This design was run with modified .lib files in place of the original ASAP7 PDK's. Gate delays, capacitances and power were changed (see the excerpt below), so these are not the results of the original ASAP7. The PDK's .lef, .gds and wire RC files are unchanged.

--- src/rtl/invaes_round_ctrl_pkg.sv ---
// Shared types and constants for the inverse-AES round sequencer.
package invaes_pkg;

  localparam int NROUNDS = 10;

  typedef enum logic [2:0] {
    S_IDLE, S_LOAD, S_KEXP, S_INIT, S_ROUND, S_FINAL, S_DONE
  } ctrl_state_t;

  typedef enum logic [1:0] {
    KEY_HOLD = 2'b00,
    KEY_FWD  = 2'b01,
    KEY_INV  = 2'b10
  } key_op_t;

  typedef enum logic [1:0] {
    ST_HOLD = 2'b00,
    ST_ARK  = 2'b01,
    ST_FULL = 2'b10,
    ST_LAST = 2'b11
  } st_op_t;

  localparam logic [7:0] RCON [1:10] = '{
    8'h01, 8'h02, 8'h04, 8'h08, 8'h10, 8'h20, 8'h40, 8'h80, 8'h1b, 8'h36
  };

  // Round-constant lookup; indices outside 1..10 give 0.
  function automatic logic [7:0] rcon_lu(input logic [3:0] idx);
    logic [7:0] v;
    v = 8'h00;
    for (int i = 1; i <= 10; i++)
      if (idx == 4'(i)) v = RCON[i];
    return v;
  endfunction

endpackage

--- src/rtl/invaes_round_ctrl_sync2.sv ---
// Generic two-flop synchronizer, async active-high reset, flops clear to 0.
module sync2 #(
  parameter int W = 1
) (
  input  logic         i_clk,
  input  logic         i_rst,
  input  logic [W-1:0] i_d,
  output logic [W-1:0] o_q
);

  logic [W-1:0] r_s1;
  logic [W-1:0] r_s2;

  // Two-stage capture of the asynchronous input.
  always_ff @(posedge i_clk or posedge i_rst) begin
    if (i_rst) begin
      r_s1 <= '0;
      r_s2 <= '0;
    end else begin
      r_s1 <= i_d;
      r_s2 <= r_s1;
    end
  end

  assign o_q = r_s2;

endmodule

--- src/rtl/invaes_round_ctrl.sv ---
// Round sequencer for the AES-128 inverse cipher: waits for the SPI transfer
// to end (falling edge of load), expands the key forward to rk10, then walks
// the state back through the initial AddRoundKey, nine full rounds and the
// final round. All outputs are registered.
module invaes_round_ctrl #(
  parameter int NROUNDS = invaes_pkg::NROUNDS
) (
  input  logic       clk,
  input  logic       reset,
  input  logic       load,
  output logic       ld,
  output logic [1:0] key_op,
  output logic [7:0] rcon,
  output logic [1:0] st_op,
  output logic [3:0] round,
  output logic       done
);
  import invaes_pkg::*;

  localparam logic [3:0] LAST = 4'(NROUNDS);

  ctrl_state_t r_state;
  key_op_t     r_key_op;
  st_op_t      r_st_op;
  logic [3:0]  r_cnt;
  logic [7:0]  r_rcon;
  logic        r_ld;
  logic        r_done;
  logic        r_load_q;
  logic        w_load_s;
  logic        w_start;
  logic        w_busy;

  sync2 #(.W(1)) u_load_sync (
    .i_clk (clk),
    .i_rst (reset),
    .i_d   (load),
    .o_q   (w_load_s)
  );

  // Previous synchronized load sample, for falling-edge detection.
  always_ff @(posedge clk or posedge reset) begin
    if (reset) r_load_q <= 1'b0;
    else       r_load_q <= w_load_s;
  end

  assign w_start = r_load_q & ~w_load_s;
  assign w_busy  = (r_state inside {S_LOAD, S_KEXP, S_INIT, S_ROUND, S_FINAL});

  // Sequencer: state, shared up/down round counter and registered op outputs.
  always_ff @(posedge clk or posedge reset) begin
    if (reset) begin
      r_state  <= S_IDLE;
      r_cnt    <= 4'd0;
      r_ld     <= 1'b0;
      r_key_op <= KEY_HOLD;
      r_st_op  <= ST_HOLD;
      r_rcon   <= 8'h00;
      r_done   <= 1'b0;
    end else begin
      r_ld     <= 1'b0;
      r_key_op <= KEY_HOLD;
      r_st_op  <= ST_HOLD;
      r_rcon   <= 8'h00;
      if (w_busy && w_load_s) begin
        // A new transfer started under us: drop everything and wait for its end.
        r_state <= S_IDLE;
        r_cnt   <= 4'd0;
        r_done  <= 1'b0;
      end else begin
        case (r_state)
          S_IDLE: begin
            r_done <= 1'b0;
            if (w_start) begin
              r_state <= S_LOAD;
              r_cnt   <= 4'd0;
              r_ld    <= 1'b1;
            end
          end
          S_LOAD: begin
            r_state  <= S_KEXP;
            r_cnt    <= 4'd1;
            r_key_op <= KEY_FWD;
            r_rcon   <= rcon_lu(4'd1);
          end
          S_KEXP: begin
            if (r_cnt == LAST) begin
              // Key register now holds rk10; counter stays at 10 for INIT.
              r_state <= S_INIT;
              r_st_op <= ST_ARK;
            end else begin
              r_cnt    <= r_cnt + 4'd1;
              r_key_op <= KEY_FWD;
              r_rcon   <= rcon_lu(r_cnt + 4'd1);
            end
          end
          S_INIT: begin
            // Inverse step to round r needs the constant of round r+1.
            r_state  <= S_ROUND;
            r_cnt    <= LAST - 4'd1;
            r_key_op <= KEY_INV;
            r_st_op  <= ST_FULL;
            r_rcon   <= rcon_lu(LAST);
          end
          S_ROUND: begin
            r_key_op <= KEY_INV;
            r_rcon   <= rcon_lu(r_cnt);
            r_cnt    <= r_cnt - 4'd1;
            if (r_cnt == 4'd1) begin
              r_state <= S_FINAL;
              r_st_op <= ST_LAST;
            end else begin
              r_st_op <= ST_FULL;
            end
          end
          S_FINAL: begin
            r_state <= S_DONE;
            r_cnt   <= 4'd0;
            r_done  <= 1'b1;
          end
          S_DONE: begin
            if (w_load_s) begin
              r_state <= S_IDLE;
              r_done  <= 1'b0;
            end
          end
          default: begin
            r_state <= S_IDLE;
            r_cnt   <= 4'd0;
            r_done  <= 1'b0;
          end
        endcase
      end
    end
  end

  assign ld     = r_ld;
  assign key_op = r_key_op;
  assign rcon   = r_rcon;
  assign st_op  = r_st_op;
  assign round  = r_cnt;
  assign done   = r_done;

endmodule

--- config.mk ---
export PLATFORM = asap7
export DESIGN_NAME = invaes_round_ctrl
export DESIGN_NICKNAME = d
export VERILOG_FILES = /design/src/rtl/invaes_round_ctrl_pkg.sv /design/src/rtl/invaes_round_ctrl_sync2.sv /design/src/rtl/invaes_round_ctrl.sv
export SDC_FILE = /design/constraint.sdc
export NUM_CORES = 1
export LEC_CHECK = 0
export BUFFER_PORTS_ARGS = -buffer_cell BUFx4_ASAP7_75t_R
export CAP_MARGIN = 20
export CORE_ASPECT_RATIO = 0.9
export CORE_MARGIN = 1
export CORE_UTILIZATION = 35
export CORNER = TC
export DETAILED_ROUTE_END_ITERATION = 8
export PLACE_DENSITY = 0.57
export SLEW_MARGIN = 20
export SYNTH_ARGS = -nofsm -noshare
export SYNTH_HDL_FRONTEND = slang
export SYNTH_SLANG_ARGS = --single-unit
export TC_NLDM_LIB_FILES = /design/modified/asap7sc7p5t_AO_RVT_TT_nldm_211120.lib /design/modified/asap7sc7p5t_INVBUF_RVT_TT_nldm_220122.lib /design/modified/asap7sc7p5t_OA_RVT_TT_nldm_211120.lib /design/modified/asap7sc7p5t_SIMPLE_RVT_TT_nldm_211120.lib /design/modified/asap7sc7p5t_SEQ_RVT_TT_nldm_220123.lib
--- constraint.sdc ---
# times in ps, capacitances in fF
create_clock -name clk -period 540 [get_ports clk]
set_clock_uncertainty 5 [all_clocks]
set_input_delay 81 -clock clk [delete_from_list [all_inputs] [get_ports clk]]
set_output_delay 81 -clock clk [all_outputs]
set_load 0.5 [all_outputs]
--- asap7_excerpts/config.mk ---
# From asap7/config.mk (excerpt)
# The design's config.mk overrides what is set with ?=.
export DONT_USE_CELLS          = *x1p*_ASAP7* *xp*_ASAP7*
export DONT_USE_CELLS          += SDF* ICG*
export IO_PLACER_H             ?= M4
export IO_PLACER_V             ?= M5
export MIN_ROUTING_LAYER       ?= M2
export MIN_CLK_ROUTING_LAYER   ?= M4
export MAX_ROUTING_LAYER       ?= M7
--- asap7_excerpts/tech.lef ---
# From asap7/lef/asap7_tech_1x_201209.lef (excerpt)
LAYER M2
  TYPE ROUTING ;
  DIRECTION HORIZONTAL ;
  WIDTH 0.018 ;
  PITCH 0.045 0.036 ;
END M2
LAYER M3
  TYPE ROUTING ;
  DIRECTION VERTICAL ;
  PITCH 0.036 ;
  WIDTH 0.018 ;
END M3
LAYER M4
  TYPE ROUTING ;
  DIRECTION HORIZONTAL ;
  PITCH 0.048 ;
  WIDTH 0.024 ;
END M4
LAYER M5
  TYPE ROUTING ;
  DIRECTION VERTICAL ;
  PITCH 0.048 ;
  WIDTH 0.024 ;
END M5
LAYER M6
  TYPE ROUTING ;
  DIRECTION HORIZONTAL ;
  PITCH 0.064 ;
  WIDTH 0.032 ;
END M6
LAYER M7
  TYPE ROUTING ;
  DIRECTION VERTICAL ;
  PITCH 0.064 ;
  WIDTH 0.032 ;
  TYPE ROUTING ;
  DIRECTION VERTICAL ;
END M7
# From asap7/lef/asap7sc7p5t_28_R_1x_220121a.lef (excerpt)
SITE asap7sc7p5t
  CLASS CORE ;
  SIZE 0.054 BY 0.270 ;
END asap7sc7p5t
--- asap7_excerpts/setRC.tcl ---
# From asap7/setRC.tcl (excerpt)
# kohm/um and fF/um, for estimates until the routed wires are extracted.
set_layer_rc -layer M2 -resistance 4.62311E-02 -capacitance 1.84542E-01
set_layer_rc -layer M3 -resistance 3.63251E-02 -capacitance 1.53955E-01
set_layer_rc -layer M4 -resistance 2.03083E-02 -capacitance 1.89434E-01
set_layer_rc -layer M5 -resistance 1.93005E-02 -capacitance 1.71593E-01
set_layer_rc -layer M6 -resistance 1.18619E-02 -capacitance 1.76146E-01
set_layer_rc -layer M7 -resistance 1.25311E-02 -capacitance 1.47030E-01
set_wire_rc -signal -resistance 3.23151E-02 -capacitance 1.73323E-01
set_wire_rc -clock -resistance 5.13971E-02 -capacitance 1.44549E-01
--- asap7_excerpts/modified/cells.lib ---
/* modified .lib: these are not the original PDK's values */
/* Excerpt of the modified library that the flow read. Cells: for some kinds of gate, the type with
   the most instances after synthesis of the first run. It also covers part of the worst setup path
   after synthesis of the first run. Some of that path's arcs have their delay table, with only the
   index points near the path's slews and loads. Where several tables fit an arc's edges, the
   slowest sets its delay; tables that set no delay on this path are left out. Further tables are
   examples, with their first few index points only. All files have the units and conditions of the
   first. Other cells, attributes and tables are omitted. */
/* /design/modified/asap7sc7p5t_AO_RVT_TT_nldm_211120.lib (modified) */
library (asap7sc7p5t_AO_RVT_TT_nldm_211120) {
  delay_model : table_lookup;
  capacitive_load_unit (1,ff);
  leakage_power_unit : "1pW";
  time_unit : "1ps";
  voltage_unit : "1V";
  nom_voltage : 0.7;
  lu_table_template (delay_template_7x7_x1) {
    variable_1 : input_net_transition;
    variable_2 : total_output_net_capacitance;
  }
  cell (AO21x1_ASAP7_75t_R) {
    area : 0.08748;
    leakage_power () {
      value : 288.773;
    }
    pin (Y) {
      direction : output;
      function : "(A1 * A2) + (B)";
      max_capacitance : 46.08;
    }
    pin (A1) {
      direction : input;
      capacitance : 0.783995;
    }
    pin (A2) {
      direction : input;
      capacitance : 0.803728;
    }
    pin (B) {
      direction : input;
      capacitance : 0.804739;
    }
  }
  cell (AO32x1_ASAP7_75t_R) {
    area : 0.11664;
    pin (Y) {
      direction : output;
      function : "(A1 * A2 * A3) + (B1 * B2)";
      max_capacitance : 46.08;
      timing () {
        related_pin : "B1";
        timing_sense : positive_unate;
        timing_type : combinational;
        when : "(A1 * A2 * !A3 * B2)";
        cell_fall (delay_template_7x7_x1) {
          index_1 ("5, 10");
          index_2 ("0.72, 1.44");
          values ( \
            "26.1647, 29.3426", \
            "27.4782, 30.7596" \
          );
        }
      }
    }
    pin (A1) {
      direction : input;
      capacitance : 0.708383;
    }
    pin (A2) {
      direction : input;
      capacitance : 0.58779;
    }
    pin (A3) {
      direction : input;
      capacitance : 0.656111;
    }
    pin (B1) {
      direction : input;
      capacitance : 0.624702;
    }
    pin (B2) {
      direction : input;
      capacitance : 0.565598;
    }
  }
}
/* /design/modified/asap7sc7p5t_INVBUF_RVT_TT_nldm_220122.lib (modified) */
library (asap7sc7p5t_INVBUF_RVT_TT_nldm_211120) {
  lu_table_template (delay_template_7x7_x1) {
    variable_1 : input_net_transition;
    variable_2 : total_output_net_capacitance;
  }
  cell (BUFx2_ASAP7_75t_R) {
    area : 0.0729;
    leakage_power () {
      value : 403.821;
    }
    pin (Y) {
      direction : output;
      function : "A";
      max_capacitance : 92.16;
    }
    pin (A) {
      direction : input;
      capacitance : 0.731962;
    }
  }
  cell (BUFx3_ASAP7_75t_R) {
    area : 0.08748;
    pin (Y) {
      direction : output;
      function : "A";
      max_capacitance : 92.16;
      timing () {
        related_pin : "A";
        timing_sense : positive_unate;
        timing_type : combinational;
        cell_fall (delay_template_7x7_x1) {
          index_1 ("10, 20");
          index_2 ("5.76, 11.52, 23.04");
          values ( \
            "19.2156, 24.487, 34.5179", \
            "22.0985, 27.2361, 37.2578" \
          );
        }
      }
    }
    pin (A) {
      direction : input;
      capacitance : 0.862538;
    }
  }
  cell (INVx1_ASAP7_75t_R) {
    area : 0.04374;
    leakage_power () {
      value : 128.409;
    }
    pin (Y) {
      direction : output;
      function : "!A";
      max_capacitance : 46.08;
      timing () {
        related_pin : "A";
        timing_sense : negative_unate;
        timing_type : combinational;
        cell_rise (delay_template_7x7_x1) {
          index_1 ("5, 10, 20");
          index_2 ("0.72, 1.44");
          values ( \
            "6.21643, 8.85712", \
            "7.82942, 10.4543", \
            "10.4339, 13.7417" \
          );
        }
      }
    }
    pin (A) {
      direction : input;
      capacitance : 0.669522;
    }
  }
}
/* /design/modified/asap7sc7p5t_OA_RVT_TT_nldm_211120.lib (modified) */
library (asap7sc7p5t_OA_RVT_TT_nldm_211120) {
  lu_table_template (delay_template_7x7_x1) {
    variable_1 : input_net_transition;
    variable_2 : total_output_net_capacitance;
  }
  power_lut_template (power_template_7x7_x1) {
    variable_1 : input_transition_time;
    variable_2 : total_output_net_capacitance;
  }
  cell (OA211x2_ASAP7_75t_R) {
    area : 0.11664;
    pin (Y) {
      direction : output;
      function : "(A1 * B * C) + (A2 * B * C)";
      max_capacitance : 92.16;
      timing () {
        related_pin : "C";
        timing_sense : positive_unate;
        timing_type : combinational;
        when : "(A1 * A2 * B)";
        cell_fall (delay_template_7x7_x1) {
          index_1 ("5, 10, 20, 40");
          index_2 ("1.44, 2.88");
          values ( \
            "25.534, 28.3319", \
            "26.6671, 29.4812", \
            "29.0518, 31.8629", \
            "34.3441, 37.151" \
          );
        }
      }
    }
    pin (A1) {
      direction : input;
      capacitance : 0.556425;
    }
    pin (A2) {
      direction : input;
      capacitance : 0.589275;
    }
    pin (B) {
      direction : input;
      capacitance : 0.448946;
    }
    pin (C) {
      direction : input;
      capacitance : 0.461078;
    }
  }
  cell (OA21x2_ASAP7_75t_R) {
    area : 0.10206;
    leakage_power () {
      value : 442.777;
    }
    pin (Y) {
      direction : output;
      function : "(A1 * B) + (A2 * B)";
      max_capacitance : 92.16;
      internal_power () {
        related_pin : "B";
        when : "(!A1 * A2)";
        rise_power (power_template_7x7_x1) {
          index_1 ("5, 10");
          index_2 ("1.44, 2.88");
          values ( \
            "0.187079, 0.196119", \
            "0.183091, 0.191859" \
          );
        }
      }
    }
    pin (A1) {
      direction : input;
      capacitance : 0.63234;
    }
    pin (A2) {
      direction : input;
      capacitance : 0.666776;
    }
    pin (B) {
      direction : input;
      capacitance : 0.652826;
    }
  }
}
/* /design/modified/asap7sc7p5t_SIMPLE_RVT_TT_nldm_211120.lib (modified) */
library (asap7sc7p5t_SIMPLE_RVT_TT_nldm_211120) {
  lu_table_template (delay_template_7x7_x1) {
    variable_1 : input_net_transition;
    variable_2 : total_output_net_capacitance;
  }
  power_lut_template (power_template_7x7_x1) {
    variable_1 : input_transition_time;
    variable_2 : total_output_net_capacitance;
  }
  cell (AND2x2_ASAP7_75t_R) {
    area : 0.08748;
    leakage_power () {
      value : 332.525;
    }
    pin (Y) {
      direction : output;
      function : "(A * B)";
      max_capacitance : 92.16;
      internal_power () {
        related_pin : "B";
        rise_power (power_template_7x7_x1) {
          index_1 ("5, 10, 20");
          index_2 ("1.44, 2.88");
          values ( \
            "0.134825, 0.140928", \
            "0.132221, 0.138257", \
            "0.12753, 0.131033" \
          );
        }
      }
    }
    pin (A) {
      direction : input;
      capacitance : 0.517159;
    }
    pin (B) {
      direction : input;
      capacitance : 0.563165;
    }
  }
  cell (AND3x1_ASAP7_75t_R) {
    area : 0.08748;
    pin (Y) {
      direction : output;
      function : "(A * B * C)";
      max_capacitance : 46.08;
      timing () {
        related_pin : "C";
        timing_sense : positive_unate;
        timing_type : combinational;
        cell_fall (delay_template_7x7_x1) {
          index_1 ("10, 20, 40");
          index_2 ("0.72, 1.44");
          values ( \
            "13.4772, 15.6035", \
            "16.1888, 18.3088", \
            "20.5223, 22.7321" \
          );
        }
      }
    }
    pin (A) {
      direction : input;
      capacitance : 0.631038;
    }
    pin (B) {
      direction : input;
      capacitance : 0.591726;
    }
    pin (C) {
      direction : input;
      capacitance : 0.59095;
    }
  }
  cell (MAJx2_ASAP7_75t_R) {
    area : 0.13122;
    leakage_power () {
      value : 550.595;
    }
    pin (Y) {
      direction : output;
      function : "(A * B) + (A * C) + (B * C)";
      max_capacitance : 92.16;
      timing () {
        related_pin : "A";
        timing_sense : positive_unate;
        timing_type : combinational;
        cell_rise (delay_template_7x7_x1) {
          index_1 ("5, 10, 20");
          index_2 ("1.44, 2.88, 5.76");
          values ( \
            "12.8658, 15.1488, 19.0252", \
            "13.7416, 16.0201, 19.8963", \
            "15.6621, 17.9316, 21.8073" \
          );
        }
      }
    }
    pin (A) {
      direction : input;
      capacitance : 0.675308;
    }
    pin (B) {
      direction : input;
      capacitance : 1.27431;
    }
    pin (C) {
      direction : input;
      capacitance : 1.08368;
    }
  }
  cell (NAND2x1_ASAP7_75t_R) {
    area : 0.08748;
    leakage_power () {
      value : 222.615;
    }
    pin (Y) {
      direction : output;
      function : "(!A) + (!B)";
      max_capacitance : 46.08;
      timing () {
        related_pin : "A";
        timing_sense : negative_unate;
        timing_type : combinational;
        cell_rise (delay_template_7x7_x1) {
          index_1 ("5, 10, 20");
          index_2 ("0.72, 1.44");
          values ( \
            "6.74512, 8.67185", \
            "7.86013, 9.8501", \
            "10.238, 12.1904" \
          );
        }
      }
    }
    pin (A) {
      direction : input;
      capacitance : 1.21793;
    }
    pin (B) {
      direction : input;
      capacitance : 1.21811;
    }
  }
  cell (NOR2x1_ASAP7_75t_R) {
    area : 0.08748;
    leakage_power () {
      value : 229.776;
    }
    pin (Y) {
      direction : output;
      function : "(!A * !B)";
      max_capacitance : 46.08;
      timing () {
        related_pin : "A";
        timing_sense : negative_unate;
        timing_type : combinational;
        cell_rise (delay_template_7x7_x1) {
          index_1 ("5, 10, 20");
          index_2 ("0.72, 1.44, 2.88");
          values ( \
            "4.74803, 6.18335, 9.01095", \
            "5.51725, 6.9639, 9.8062", \
            "6.73855, 8.3483, 11.2058" \
          );
        }
      }
    }
    pin (A) {
      direction : input;
      capacitance : 0.961306;
    }
    pin (B) {
      direction : input;
      capacitance : 0.976493;
    }
  }
  cell (OR3x1_ASAP7_75t_R) {
    area : 0.08748;
    leakage_power () {
      value : 247.954;
    }
    pin (Y) {
      direction : output;
      function : "(A) + (B) + (C)";
      max_capacitance : 46.08;
      timing () {
        related_pin : "C";
        timing_sense : positive_unate;
        timing_type : combinational;
        cell_fall (delay_template_7x7_x1) {
          index_1 ("5, 10");
          index_2 ("0.72, 1.44, 2.88");
          values ( \
            "24.0461, 27.1207, 32.2305", \
            "25.0036, 28.0969, 33.2141" \
          );
        }
      }
    }
    pin (A) {
      direction : input;
      capacitance : 0.585594;
    }
    pin (B) {
      direction : input;
      capacitance : 0.547531;
    }
    pin (C) {
      direction : input;
      capacitance : 0.547815;
    }
  }
  cell (TIEHIx1_ASAP7_75t_R) {
    area : 0.04374;
    leakage_power () {
      value : 2.13947;
    }
    pin (H) {
      direction : output;
      function : "1";
    }
  }
  cell (XNOR2x2_ASAP7_75t_R) {
    area : 0.16038;
    leakage_power () {
      value : 662.304;
    }
    pin (Y) {
      direction : output;
      function : "(A * B) + (!A * !B)";
      max_capacitance : 92.16;
      timing () {
        related_pin : "A";
        timing_sense : positive_unate;
        timing_type : combinational;
        when : "B";
        cell_rise (delay_template_7x7_x1) {
          index_1 ("5, 10");
          index_2 ("1.44, 2.88");
          values ( \
            "18.0987, 21.1532", \
            "19.053, 22.107" \
          );
        }
      }
    }
    pin (A) {
      direction : input;
      capacitance : 0.894843;
    }
    pin (B) {
      direction : input;
      capacitance : 0.86512;
    }
  }
}
/* /design/modified/asap7sc7p5t_SEQ_RVT_TT_nldm_220123.lib (modified) */
library (asap7sc7p5t_SEQ_RVT_TT_nldm_220123) {
  lu_table_template (delay_template_7x7) {
    variable_1 : input_net_transition;
    variable_2 : total_output_net_capacitance;
  }
  power_lut_template (passive_power_template_7x1) {
    variable_1 : input_transition_time;
  }
  cell (DFFASRHQNx1_ASAP7_75t_R) {
    area : 0.37908;
    leakage_power () {
      value : 481.887;
    }
    pin (QN) {
      direction : output;
      function : "IQN";
      max_capacitance : 46.08;
      timing () {
        related_pin : "CLK";
        timing_sense : non_unate;
        timing_type : rising_edge;
        cell_fall (delay_template_7x7) {
          index_1 ("5, 10");
          index_2 ("1.44, 2.88");
          values ( \
            "29.0665, 33.608", \
            "29.929, 34.4727" \
          );
        }
      }
    }
    pin (CLK) {
      direction : input;
      capacitance : 0.430496;
      internal_power () {
        when : "(!D * !RESETN * !SETN * !QN)";
        rise_power (passive_power_template_7x1) {
          index_1 ("5, 10");
          values ( \
            "0.18157, 0.179593" \
          );
        }
      }
    }
    pin (D) {
      direction : input;
      capacitance : 0.522361;
    }
    pin (RESETN) {
      direction : input;
      capacitance : 0.688005;
    }
    pin (SETN) {
      direction : input;
      capacitance : 1.00389;
    }
    ff (IQN,IQNN) {
      clear : "!SETN";
      clocked_on : "CLK";
      next_state : "!D";
      preset : "!RESETN";
    }
  }
}
(results with the modified .lib)
; ---- Word level (Yosys, flattened, before mapping)
; Cells that the tools add are included.
[op_classes]
add_sub_neg = 2
n_eq_ne = 33
n_mux = 46
n_bitwise = 2
n_reduce_logical = 8
[ops]
columns = operator, count
row1 = 8-bit two-way mux, 20
row2 = "4-bit by 3-bit equality test with 1-bit output, second input constant", 8
row3 = 8-bit case mux with 4 select lines, 1
row4 = "4-bit equality test, second input constant", 6
row5 = 4-bit case mux with 6 select lines, 1
row6 = 3-bit case mux with 7 select lines, 1
row7 = "4-bit by 2-bit equality test with 1-bit output, second input constant", 4
row8 = 3-bit two-way mux, 5
row9 = 4-bit two-way mux, 3
row10 = 2-bit case mux with 3 select lines, 2
row11 = 1-bit two-way mux, 10
row12 = "3-bit equality test, second input constant", 3
row13 = "4-bit by 1-bit equality test with 1-bit output, second input constant", 2
row14 = "3-bit by 2-bit equality test with 1-bit output, second input constant", 2
row15 = "3-bit by 1-bit inequality test with 1-bit output, second input constant", 2
row16 = "3-bit inequality test, second input constant", 2
row17 = 5-bit nonzero test, 1
row18 = "4-bit by 1-bit adder with 4-bit output, second input constant", 1
row19 = 2-bit two-way mux, 2
row20 = 4-bit AND reduction, 1
row21 = 4-bit OR reduction, 1
row22 = "4-bit by 1-bit subtractor with 4-bit output, second input constant", 1
row23 = "3-bit by 1-bit equality test with 1-bit output, second input constant", 1
row24 = 3-bit zero test, 1
row25 = 10 further kinds, 10
[totals]
regBits = 24
inputBits = 3
output_inout_bits = 18

; ---- Depth between registers and ports, before layout
; Gate-level depths: netlist of the first run.
[logic_depth]
depth_word = 15
ltp_mapped = 7
mapped_depth_nobuf = 5

; ---- Hierarchy
; From an unflattened synthesis of the first run, not the netlist that was laid out.
[unflattened]
hier_cells = 169
hier_area_um2 = 22.089
[modules_own_cells]
columns = mod, instances, cells_per_inst, area_each_um2, seq_area_each_um2
row1 = invaes_round_ctrl, 1, 163, 21.068, 7.961
row2 = sync2, 1, 6, 1.021, 0.758

; ---- Least setup slack after synthesis of the first run
; OpenSTA, ideal clock, no wires.
[synth_timing]
path_type = register -> register
startpoint = reg r_state[1]
endpoint = reg r_cnt[3], in the netlist round[3]
arrival_ps = 180.8
t_required_ps = 530.6
slack_ps = 349.8
path_stages_with_launch = 8
path_buffers = 2
cell_sequence = DFFASRHQNx1 -> BUFx6f -> AND3x1 -> OR3x1 -> BUFx3 -> OA211x2 -> OR3x1 -> AO32x1
[synth_via]
elab_chain_len = 5
word_cells_on_any_way = 15
cone_classes = eq/ne (9) / mux (2) / reduce/logical (4)
[synth_lines]
columns = element, line
row1 = start: declaration, invaes_round_ctrl.sv:22  ; ctrl_state_t r_state;
row2 = start signal: assignment, invaes_round_ctrl.sv:53  ; r_state <= S_IDLE;
row3 = start signal: assignment, invaes_round_ctrl.sv:67  ; r_state <= S_IDLE;
row4 = start signal: assignment, invaes_round_ctrl.sv:75  ; r_state <= S_LOAD;
row5 = 3-bit by 1-bit equality test with 1-bit output (tied with other cells), "invaes_round_ctrl.sv:48, invaes_round_ctrl.sv:71"
row6 = 5-bit nonzero test, invaes_round_ctrl.sv:48  ; assign w_busy = (r_state inside {S_LOAD, S_KEXP, S_INIT, S_ROUND, S_FINAL});
row7 = 1-bit logical AND, invaes_round_ctrl.sv:65  ; if (w_busy && w_load_s) begin
row8 = 3-bit inequality test (no source line) / 2-bit inequality test (equally long branches), n/a
row9 = 3-bit AND reduction (no source line), n/a
row10 = end signal: assignment, invaes_round_ctrl.sv:92  ; r_cnt <= r_cnt + 4'd1;
row11 = end signal: assignment, invaes_round_ctrl.sv:100  ; r_cnt <= LAST - 4'd1;
row12 = end signal: assignment, invaes_round_ctrl.sv:108  ; r_cnt <= r_cnt - 4'd1;
row13 = end: declaration, invaes_round_ctrl.sv:25  ; logic [3:0] r_cnt;
; Parallel ways exist; a longest one is shown, timed or not.
; A chain may end at the register's enable or synchronous reset.

; ---- Worst setup path in the final report of the first run
[layout_timing]
startpoint = reg r_cnt[0], in the netlist round[0]
endpoint = out round[0]
[layout_lines]
columns = element, line
row1 = end: declaration, invaes_round_ctrl.sv:15  ; output logic [3:0] round,
; No word-level cell between the ends.

; ---- Cells and area after synthesis of the first run, for the excerpt's cell types
[synth_cells_by_type]
columns = cell, count, area_um2
row1 = DFFASRHQNx1, 23, 8.719
row2 = INVx1, 23, 1.006
row3 = AND2x2, 15, 1.312
row4 = AND3x1, 13, 1.137
row5 = OA21x2, 12, 1.225
row6 = BUFx2, 10, 0.729
row7 = AO21x1, 9, 0.787
row8 = AO32x1, 7, 0.816
row9 = OR3x1, 6, 0.525
row10 = NOR2x1, 4, 0.350
row11 = OA211x2, 3, 0.350
row12 = XNOR2x2, 2, 0.321
row13 = NAND2x1, 2, 0.175
row14 = MAJx2, 1, 0.131
row15 = BUFx3, 1, 0.087
row16 = TIEHIx1, 1, 0.044
row17 = types not in the excerpt (14), 28, 3.368
row18 = total, 160, 21.083

; ---- Cell delays on the worst setup path before layout of the first run
; OpenSTA, ideal clock, no wires.
[synth_launch]
path_type = register -> register
launch_clk_at_ps = 0.0
[synth_arcs]
columns = cell, pins, edges, in_slew_ps, fanout, load_fF, cell_delay_ps
row1 = DFFASRHQNx1, CLK->QN, rise->fall, 0.0, 1, 1.65, 28.9
row2 = BUFx6f, A->Y, fall->fall, 14.6, 9, 7.28, 17.8
row3 = AND3x1, C->Y, fall->fall, 10.3, 1, 0.55, 13.0
row4 = OR3x1, C->Y, fall->fall, 5.8, 1, 0.86, 24.8
row5 = BUFx3, A->Y, fall->fall, 11.1, 10, 5.81, 19.6
row6 = OA211x2, C->Y, fall->fall, 13.9, 1, 0.55, 25.9
row7 = OR3x1, C->Y, fall->fall, 8.6, 1, 0.62, 24.3
row8 = AO32x1, B1->Y, fall->fall, 9.7, 1, 0.52, 26.5
[synth_path_end]
arrival_ps = 180.8
t_required_ps = 530.6
slack_ps = 349.8

(results with the modified .lib)
==> out/results.tsv, run 1 <==
stage	metric	value	unit
pwr	worst vdd ir	0.00160	V
setup_path	crit start category	flop	
logic_synthesis	Async S/R FF share, synth	100	%
floorplan	initial core utilization	36.8	%
logic_synthesis	Seq/Total Area, Yosys	41.4	%
pwr	Switch Pwr	0.0973	mW
clock_network	Worst-path clk slew	30	ps
setup_path	instance count on the critical path	2	
sta	final setup TNS	0	ps
clock_network	Num CTS Buffers	3	
finish	Layout area overhead	18.1	%
logic_synthesis	number of synthesis warnings	1	
routing	WL M2	149	µm
routing	detailed-router iteration count before antenna repair	2	
sta	Slew Viols, Final	0	
logic_synthesis	Avg Cell Area, Syn	0.132	µm²
sta	Worst Max-Slew Pin Slew	166	ps
routing	Initial DRC Count	53	
pwr	Logic pwr share	57.8	%
pwr	Sw Share	51.3	%
setup_path	CP required	454	ps
global_routing	first-pass GRT wire length	656	µm
sta	Final Critical Period	256	ps
pwr	static leakage	46.1	nW
setup_path	slowest CP cell	DFFASRHQNx1	
placement	placed insts	242	
global_routing	number of global-route vias before repair	1434	
setup_path	Critical Path Max Stage Delay	65	ps
pwr	PD cells	7610	nW/µm²
routing	highest routed layer	M5	
logic_synthesis	top_reg_cell synth	DFFASRHQNx1	
finish	layout cell share with drive strength beyond 1	32.0	%
routing	Post-route DRC	0	
logic_synthesis	Seq cells post-synth	23	
setup_path	Worst Setup End Kind	output port	
setup_path	Critical Path Fanout Max	19	
global_routing	grt ovf	0	
sta	Final WS setup	284	ps
routing	M4 wire length	45	µm
routing	ANT nets after route	0	
floorplan	Die Ht	9.36	µm
global_routing	pin count of the biggest net entering global routing	24	
hold_path	worst hold path type	reg2reg	
clock_network	root buffer cell	BUFx2	
logic_synthesis	Syn Inst Count	160	
setup_path	Setup CP Type	reg2out	
logic_synthesis	Area contributors post-synth	DFFASRHQNx1 (41%), AND2x2 (6.2%), OA21x2 (5.8%), AND3x1 (5.4%), INVx1 (4.8%)	
routing	Via-to-Cell Ratio	6.30	
finish	final std cells w/o fill	246	
clock_network	clock latency on the worst-skew pair	38	ps
floorplan	core box area	57.2	µm²
setup_path	arrival time at the worst endpoint	170	ps
routing	vias	1549	
sta	Final setup violation count	0	
finish	ANT cells	0	
routing	Wirelength per Cell	1.61	µm
finish	Final Core Density	43.5	%
finish	most frequent cells in the layout	INVx1 (24), DFFASRHQNx1 (23), TIEHIx1 (23)	
placement	GP Congestion	0.503	
sta	period utilization	47.5	%
clock_network	clk buf depth	2	
logic_synthesis	biggest area consumer among synthesized cells	DFFASRHQNx1	
pwr	Reg power frac	31.0	%
floorplan	I/O pin count	21	
placement	DP HPWL	285	µm
logic_synthesis	post-synth cell types	30	
finish	# nets final	198	
sta	fmax	3900	MHz
clock_network	CTS tree	built	
clock_network	post-CTS resize count	0	
finish	most common cell after layout, fill and taps aside	INVx1	
setup_path	R2R depth	5	
outcome	status	complete, no violations	
floorplan	Die Area	95.3	µm²
clock_network	hold buffer count at CTS	0	
sta	RSZ-0062 raised after global routing	no	
routing	total wire length	396	µm
logic_synthesis	area share of the largest cell type after synthesis	41.4	%
sta	relative slew slack	48.2	%
routing	M3 Wirelength	194	µm
pwr	Total Power	0.190	mW
sta	final hold violations	0	
setup_path	crit-path leading delay family	flip-flops	
global_routing	GR Util All Layers	5.30	%
clock_network	H-tree levels	1	
logic_synthesis	mapped cell area	21.1	µm²
clock_network	Post-CTS Setup Inserts	0	
setup_path	CP Buf/Inv Count	2	
setup_path	CP cell instances	INVx2 > BUFx4	
hold_path	Hold Path Cell Cnt	1	
placement	dpl ws	321	ps
clock_network	Num Clock Sinks	23	
job	Max Cap Viol	0	
floorplan	row count	26	
placement	PortBufs	20	
floorplan	die outline width	10.2	µm
pwr	clock share of power	11.2	%
pwr	Internal	0.0922	mW
==> stage by stage <==
step                      hold slack (ps)  area, µm²
after floorplan                      19.7       22.0
after global placement               20.5       24.6
after detailed placement             20.8       24.6
after CTS                            20.0       24.9
after global routing                 20.1       24.9
final                                19.5       24.9
==> synth_stat cells, types with 2 or more instances <==
library cell   n
AND2x2        15
AOI211x1       2
OA21x2        12
AO21x1         9
BUFx2         10
AND4x1         6
OR3x1          6
DFFASRHQNx1   23
XOR2x2         2
AO32x1         7
OA211x2        3
XNOR2x2        2
NOR2x1         4
OR4x1          2
INVx1         23
OAI21x1        3
AND3x1        13
AND5x1         3
INVx2          3
NAND2x1        2
==> flip-flops by register name (all words and copies together) (netlist names) <==
register,count
rcon,8
round,4
r_state,3
key_op,2
done,1
ld,1
r_load_q,1
st_op,1
u_load_sync.o_q,1
u_load_sync.r_s1,1
==> layout make-up <==
| class | count | area, µm² |
|---|---|---|
| clock inverters | 1 | 0.0437 |
| fillers | 300 | 32.3 |
| multi-input cells | 98 | 10.2 |
| well taps | 52 | 1.52 |
| repair buffers | 20 | 2.04 |
| flip-flops and latches | 23 | 8.72 |
| clock buffers | 3 | 0.219 |
| tie cells | 23 | 1.01 |
| inverters | 26 | 1.18 |
==> power groups by stage <==
stage | combinational (mW) | sequential [mW] | clock, mW
3_3_place_gp | 0.110 | 0.0594 | 0
3_5_place_dp | 0.109 | 0.0595 | 0
5_1_grt | 0.115 | 0.0600 | 0.0232
2_1_floorplan | 0.111 | 0.0404 | 0
6_report | 0.110 | 0.0588 | 0.0212
4_1_cts | 0.110 | 0.0586 | 0.0220
==> metal layers <==
metal  track usage (%)  vias up
M7                   0        -
M6                   0        0
M5                1.39        0
M4                1.58       12
M3                10.4      101
M2                12.4      842
M1                   -      594
==> worst register-to-register path: stages (launching register included) <==
cell and delay, ps:
DFFASRHQNx1 58, INVx1 32, AND2x2 41, OA211x2 34, OR3x1 25, AO32x1 27
==> path summary, 6_finish.rpt <==
path                                        from  slack [ps]               to
worst max-delay path                    round[0]         284         round[0]
worst min-delay path            u_load_sync.r_s1          20  u_load_sync.o_q
worst max register to register        r_state[2]         315         round[3]
worst min register to register  u_load_sync.r_s1          20  u_load_sync.o_q
max in group asynchronous                  reset         410         round[0]
min in group asynchronous                  reset          97        key_op[1]
==> cells by family after synthesis <==
kind of cell               share of synthesized area, %
buffers and inverters                              10.2
AOI/OAI and AO/OA                                  21.3
xor gates and xnor gates                           3.04
DFF                                                41.4
other                                             0.207
and+or+nand+nor                                    23.3
adders and majority gates                         0.622
Power figures use the tool's default switching activity.
==> run 2, diff against run 1 <==
- ABC_AREA: default -> 1
- PLACE_DENSITY: 0.57 -> 0.58
- clock period: 540 -> 225 ps (I/O delays scaled with it)
(results with the modified .lib)
==> out/results.tsv, run 2 <==
stage	metric	value	unit	change
floorplan	die outline width	11.0	µm	+7.8%
logic_synthesis	top_reg_cell synth	DFFASRHQNx1		
routing	M3 Wirelength	194	µm	unchanged
logic_synthesis	Seq cells post-synth	23		unchanged
placement	PortBufs	20		unchanged
routing	Initial DRC Count	7		-87%
logic_synthesis	Seq/Total Area, Yosys	34.4	%	-7.0 points
clock_network	Num Clock Sinks	23		unchanged
global_routing	first-pass GRT wire length	677	µm	+3.2%
finish	Final Cell Area	29.4	µm²	+18%
pwr	Switch Pwr	0.406	mW	+320%
sta	relative slew slack	79.9	%	+32 points
clock_network	Worst-path clk slew	33	ps	+3 ps
routing	WL M2	192	µm	+29%
logic_synthesis	Synth top cells by count	NOR2x1 (62), DFFASRHQNx1 (23), INVx1 (22), NAND2x1 (19), OAI21x1 (15)		
routing	Via-to-Cell Ratio	5.29		-16%
clock_network	CTS tree	built		
setup_path	slowest CP cell	DFFASRHQNx1		
pwr	Internal	0.244	mW	+160%
pwr	PD cells	22100	nW/µm²	+190%
finish	most common cell after layout, fill and taps aside	NOR2x1		
logic_synthesis	biggest area consumer among synthesized cells	DFFASRHQNx1		
logic_synthesis	post-synth cell types	26		-13%
logic_synthesis	mapped cell area	25.4	µm²	+20%
logic_synthesis	area share of the largest cell type after synthesis	34.4	%	-7.0 points
global_routing	GR Util All Layers	4.76	%	-0.54 points
routing	M4 wire length	26	µm	-42%
setup_path	Critical Path Fanout Max	8		-11
global_routing	number of global-route vias before repair	1412		-1.5%
routing	vias	1576		+1.7%
setup_path	Critical Path Max Stage Delay	53	ps	-13 ps
clock_network	Num CTS Buffers	3		unchanged
finish	max reg flops	8		unchanged
setup_path	Reg2Reg Setup Slack	53	ps	-262 ps
pwr	clock share of power	7.9	%	-3.3 points
hold_path	Hold Path Cell Cnt	2		+1
logic_synthesis	Syn Inst Count	199		+24%
pwr	static leakage	53.3	nW	+16%
sta	period utilization	77.7	%	
floorplan	Die Area	111	µm²	+16%
clock_network	post-CTS resize count	0		unchanged
floorplan	core box area	69.8	µm²	+22%
finish	layout cell share with drive strength beyond 1	24.2	%	-7.8 points
placement	DP HPWL	337	µm	+18%
sta	fmax	5720	MHz	
placement	Post-DP Area	29.1	µm²	+18%
logic_synthesis	Async S/R FF share, synth	100	%	unchanged
pwr	worst vdd ir	0.00509	V	+220%
pwr	Logic pwr share	69.1	%	+11 points
finish	most frequent cells in the layout	NOR2x1 (62), INVx1 (23), DFFASRHQNx1 (23), TIEHIx1 (23), BUFx4 (20)		
hold_path	worst hold path type	in2reg		
sta	RSZ-0062 raised after global routing	no		
finish	Layout area overhead	16.0	%	
logic_synthesis	Area contributors post-synth	DFFASRHQNx1 (34%), NOR2x1 (21%), OAI21x1 (6.9%), NAND2x1 (6.6%), NOR3x1 (5.1%)		
clock_network	clk buf depth	2		unchanged
routing	total wire length	421	µm	+6.3%
sta	Final Critical Period	175	ps	
sta	Slew Viols, Final	0		unchanged
global_routing	pin count of the biggest net entering global routing	24		unchanged
floorplan	initial core utilization	36.4	%	-0.47 points
floorplan	I/O pin count	21		unchanged
routing	detailed-router iteration count before antenna repair	3		+1
logic_synthesis	Avg Cell Area, Syn	0.127	µm²	-3.3%
clock_network	H-tree levels	1		unchanged
pwr	Sw Share	62.5	%	+11 points
job	Max Cap Viol	0		unchanged
placement	GP Congestion	0.536		+6.6%
routing	Post-route DRC	0		unchanged
finish	# nets final	244		+23%
sta	final setup TNS	0	ps	unchanged
global_routing	grt ovf	0		unchanged
outcome	status	complete, no violations		
clock_network	root buffer cell	BUFx2		
floorplan	row count	29		+12%
finish	Final Core Density	42.2	%	-1.3 points
sta	Final setup violation count	0		unchanged
clock_network	clock latency on the worst-skew pair	41	ps	+2 ps
routing	ANT nets after route	0		unchanged
routing	highest routed layer	M5		
logic_synthesis	cell with the most instances after synthesis	NOR2x1		
sta	Worst Max-Slew Pin Slew	64.4	ps	-101 ps
clock_network	Post-CTS Setup Inserts	0		unchanged
setup_path	Worst Setup End Kind	output port		
setup_path	Setup CP Type	reg2out		
sta	final hold violations	0		unchanged
pwr	Reg power frac	23.0	%	-8.0 points
finish	ANT cells	0		unchanged
setup_path	crit start category	flop		
setup_path	arrival time at the worst endpoint	136	ps	-34 ps
routing	Wirelength per Cell	1.41	µm	-12%
floorplan	Die Ht	10.1	µm	+7.6%
setup_path	CP cell instances	INVx3 > BUFx4		
setup_path	CP required	186	ps	-268 ps
setup_path	R2R depth	7		+2
logic_synthesis	number of synthesis warnings	1		unchanged
run 2: cell count changes in the layout (fill, tap and decap cells not counted), sizes merged, moves of 7 or more:
| cell | previous run | this run |
|---|---|---|
| INV | 27 | 34 |
| AND2 | 15 | 4 |
| OAI21 | 3 | 15 |
| NOR2 | 4 | 68 |
| NAND2 | 2 | 21 |
| AND3 | 13 | 3 |
| NOR3 | 1 | 8 |
| AO32 | 7 | 0 |
| AO21 | 9 | 2 |
run 2: metal layers:
metal | GRT usage (%) | vias up
M4 | 1.87 | 8
M6 | 0 | 0
M7 | 0 | -
M3 | 9.19 | 38
M2 | 11.2 | 871
M1 | - | 659
M5 | 0.849 | 0
run 2: path summary, 6_finish.rpt:
path / from / to
min in group asynchronous: reset / key_op[1]
hold / removal: load / u_load_sync.r_s1
hold reg to reg: u_load_sync.r_s1 / u_load_sync.o_q
max in group asynchronous: reset / ld
setup reg to reg: r_state[0] / r_state[1]
setup / recovery: round[2] / round[2]
run 2: power groups by stage:
stage	Combinational, mW	Clock [mW]	Sequential (mW)
3_3_place_gp	0.453	0	0.151
4_1_cts	0.453	0.0542	0.149
6_report	0.449	0.0516	0.149
3_5_place_dp	0.451	0	0.151
5_1_grt	0.473	0.0559	0.152
2_1_floorplan	0.444	0	0.118
run 2: final cells by class:
type                       count  area (µm²)
clock buffer                   3       0.219
clock inverter                 1      0.0437
fill                         382        40.3
inverter                      33        1.84
multi-input combinational    135        13.7
sequential                    23        8.72
tap                           58        1.69
tie                           23        1.01
timing repair buffer          22        2.20
run 2: kinds of logic (layout without fill, tap and decap cells):
family / after synthesis / count (layout) / share of synthesized area, %
AND/OR/NAND/NOR: 105 / 105 / 40.6
buffers and inverters: 40 / 59 / 11.4
AO/OA/AOI/OAI: 30 / 30 / 13.4
flip-flops: 23 / 23 / 34.4
other: 1 / 23 / 0.172
run 2: repair_timing:
item / CTS / global route
setup endpoints to repair: 0 / 0
endpoints found under the hold margin: 1 / 0
hold buffers: 1 / 0
run 2: critical path: cells and delay by family, from the launching register on:
kind	cells	cell delay, ps
buffers and inverters	2	41
flip-flops	1	53
run 2: per-stage QoR:
| stage | power [mW] | hold slack, ps | setup slack, ps | cells |
|---|---|---|---|---|
| final | 0.650 | 9.23 | 50.1 | 298 |
| after global routing | 0.681 | 7.65 | 46.1 | 298 |
| after CTS | 0.656 | 8.16 | 50.1 | 298 |
| after detailed placement | 0.603 | 20.9 | 56.9 | 293 |
| after global placement | 0.604 | 20.6 | 60.1 | 293 |
| after floorplan | 0.562 | 19.7 | 82.1 | 221 |
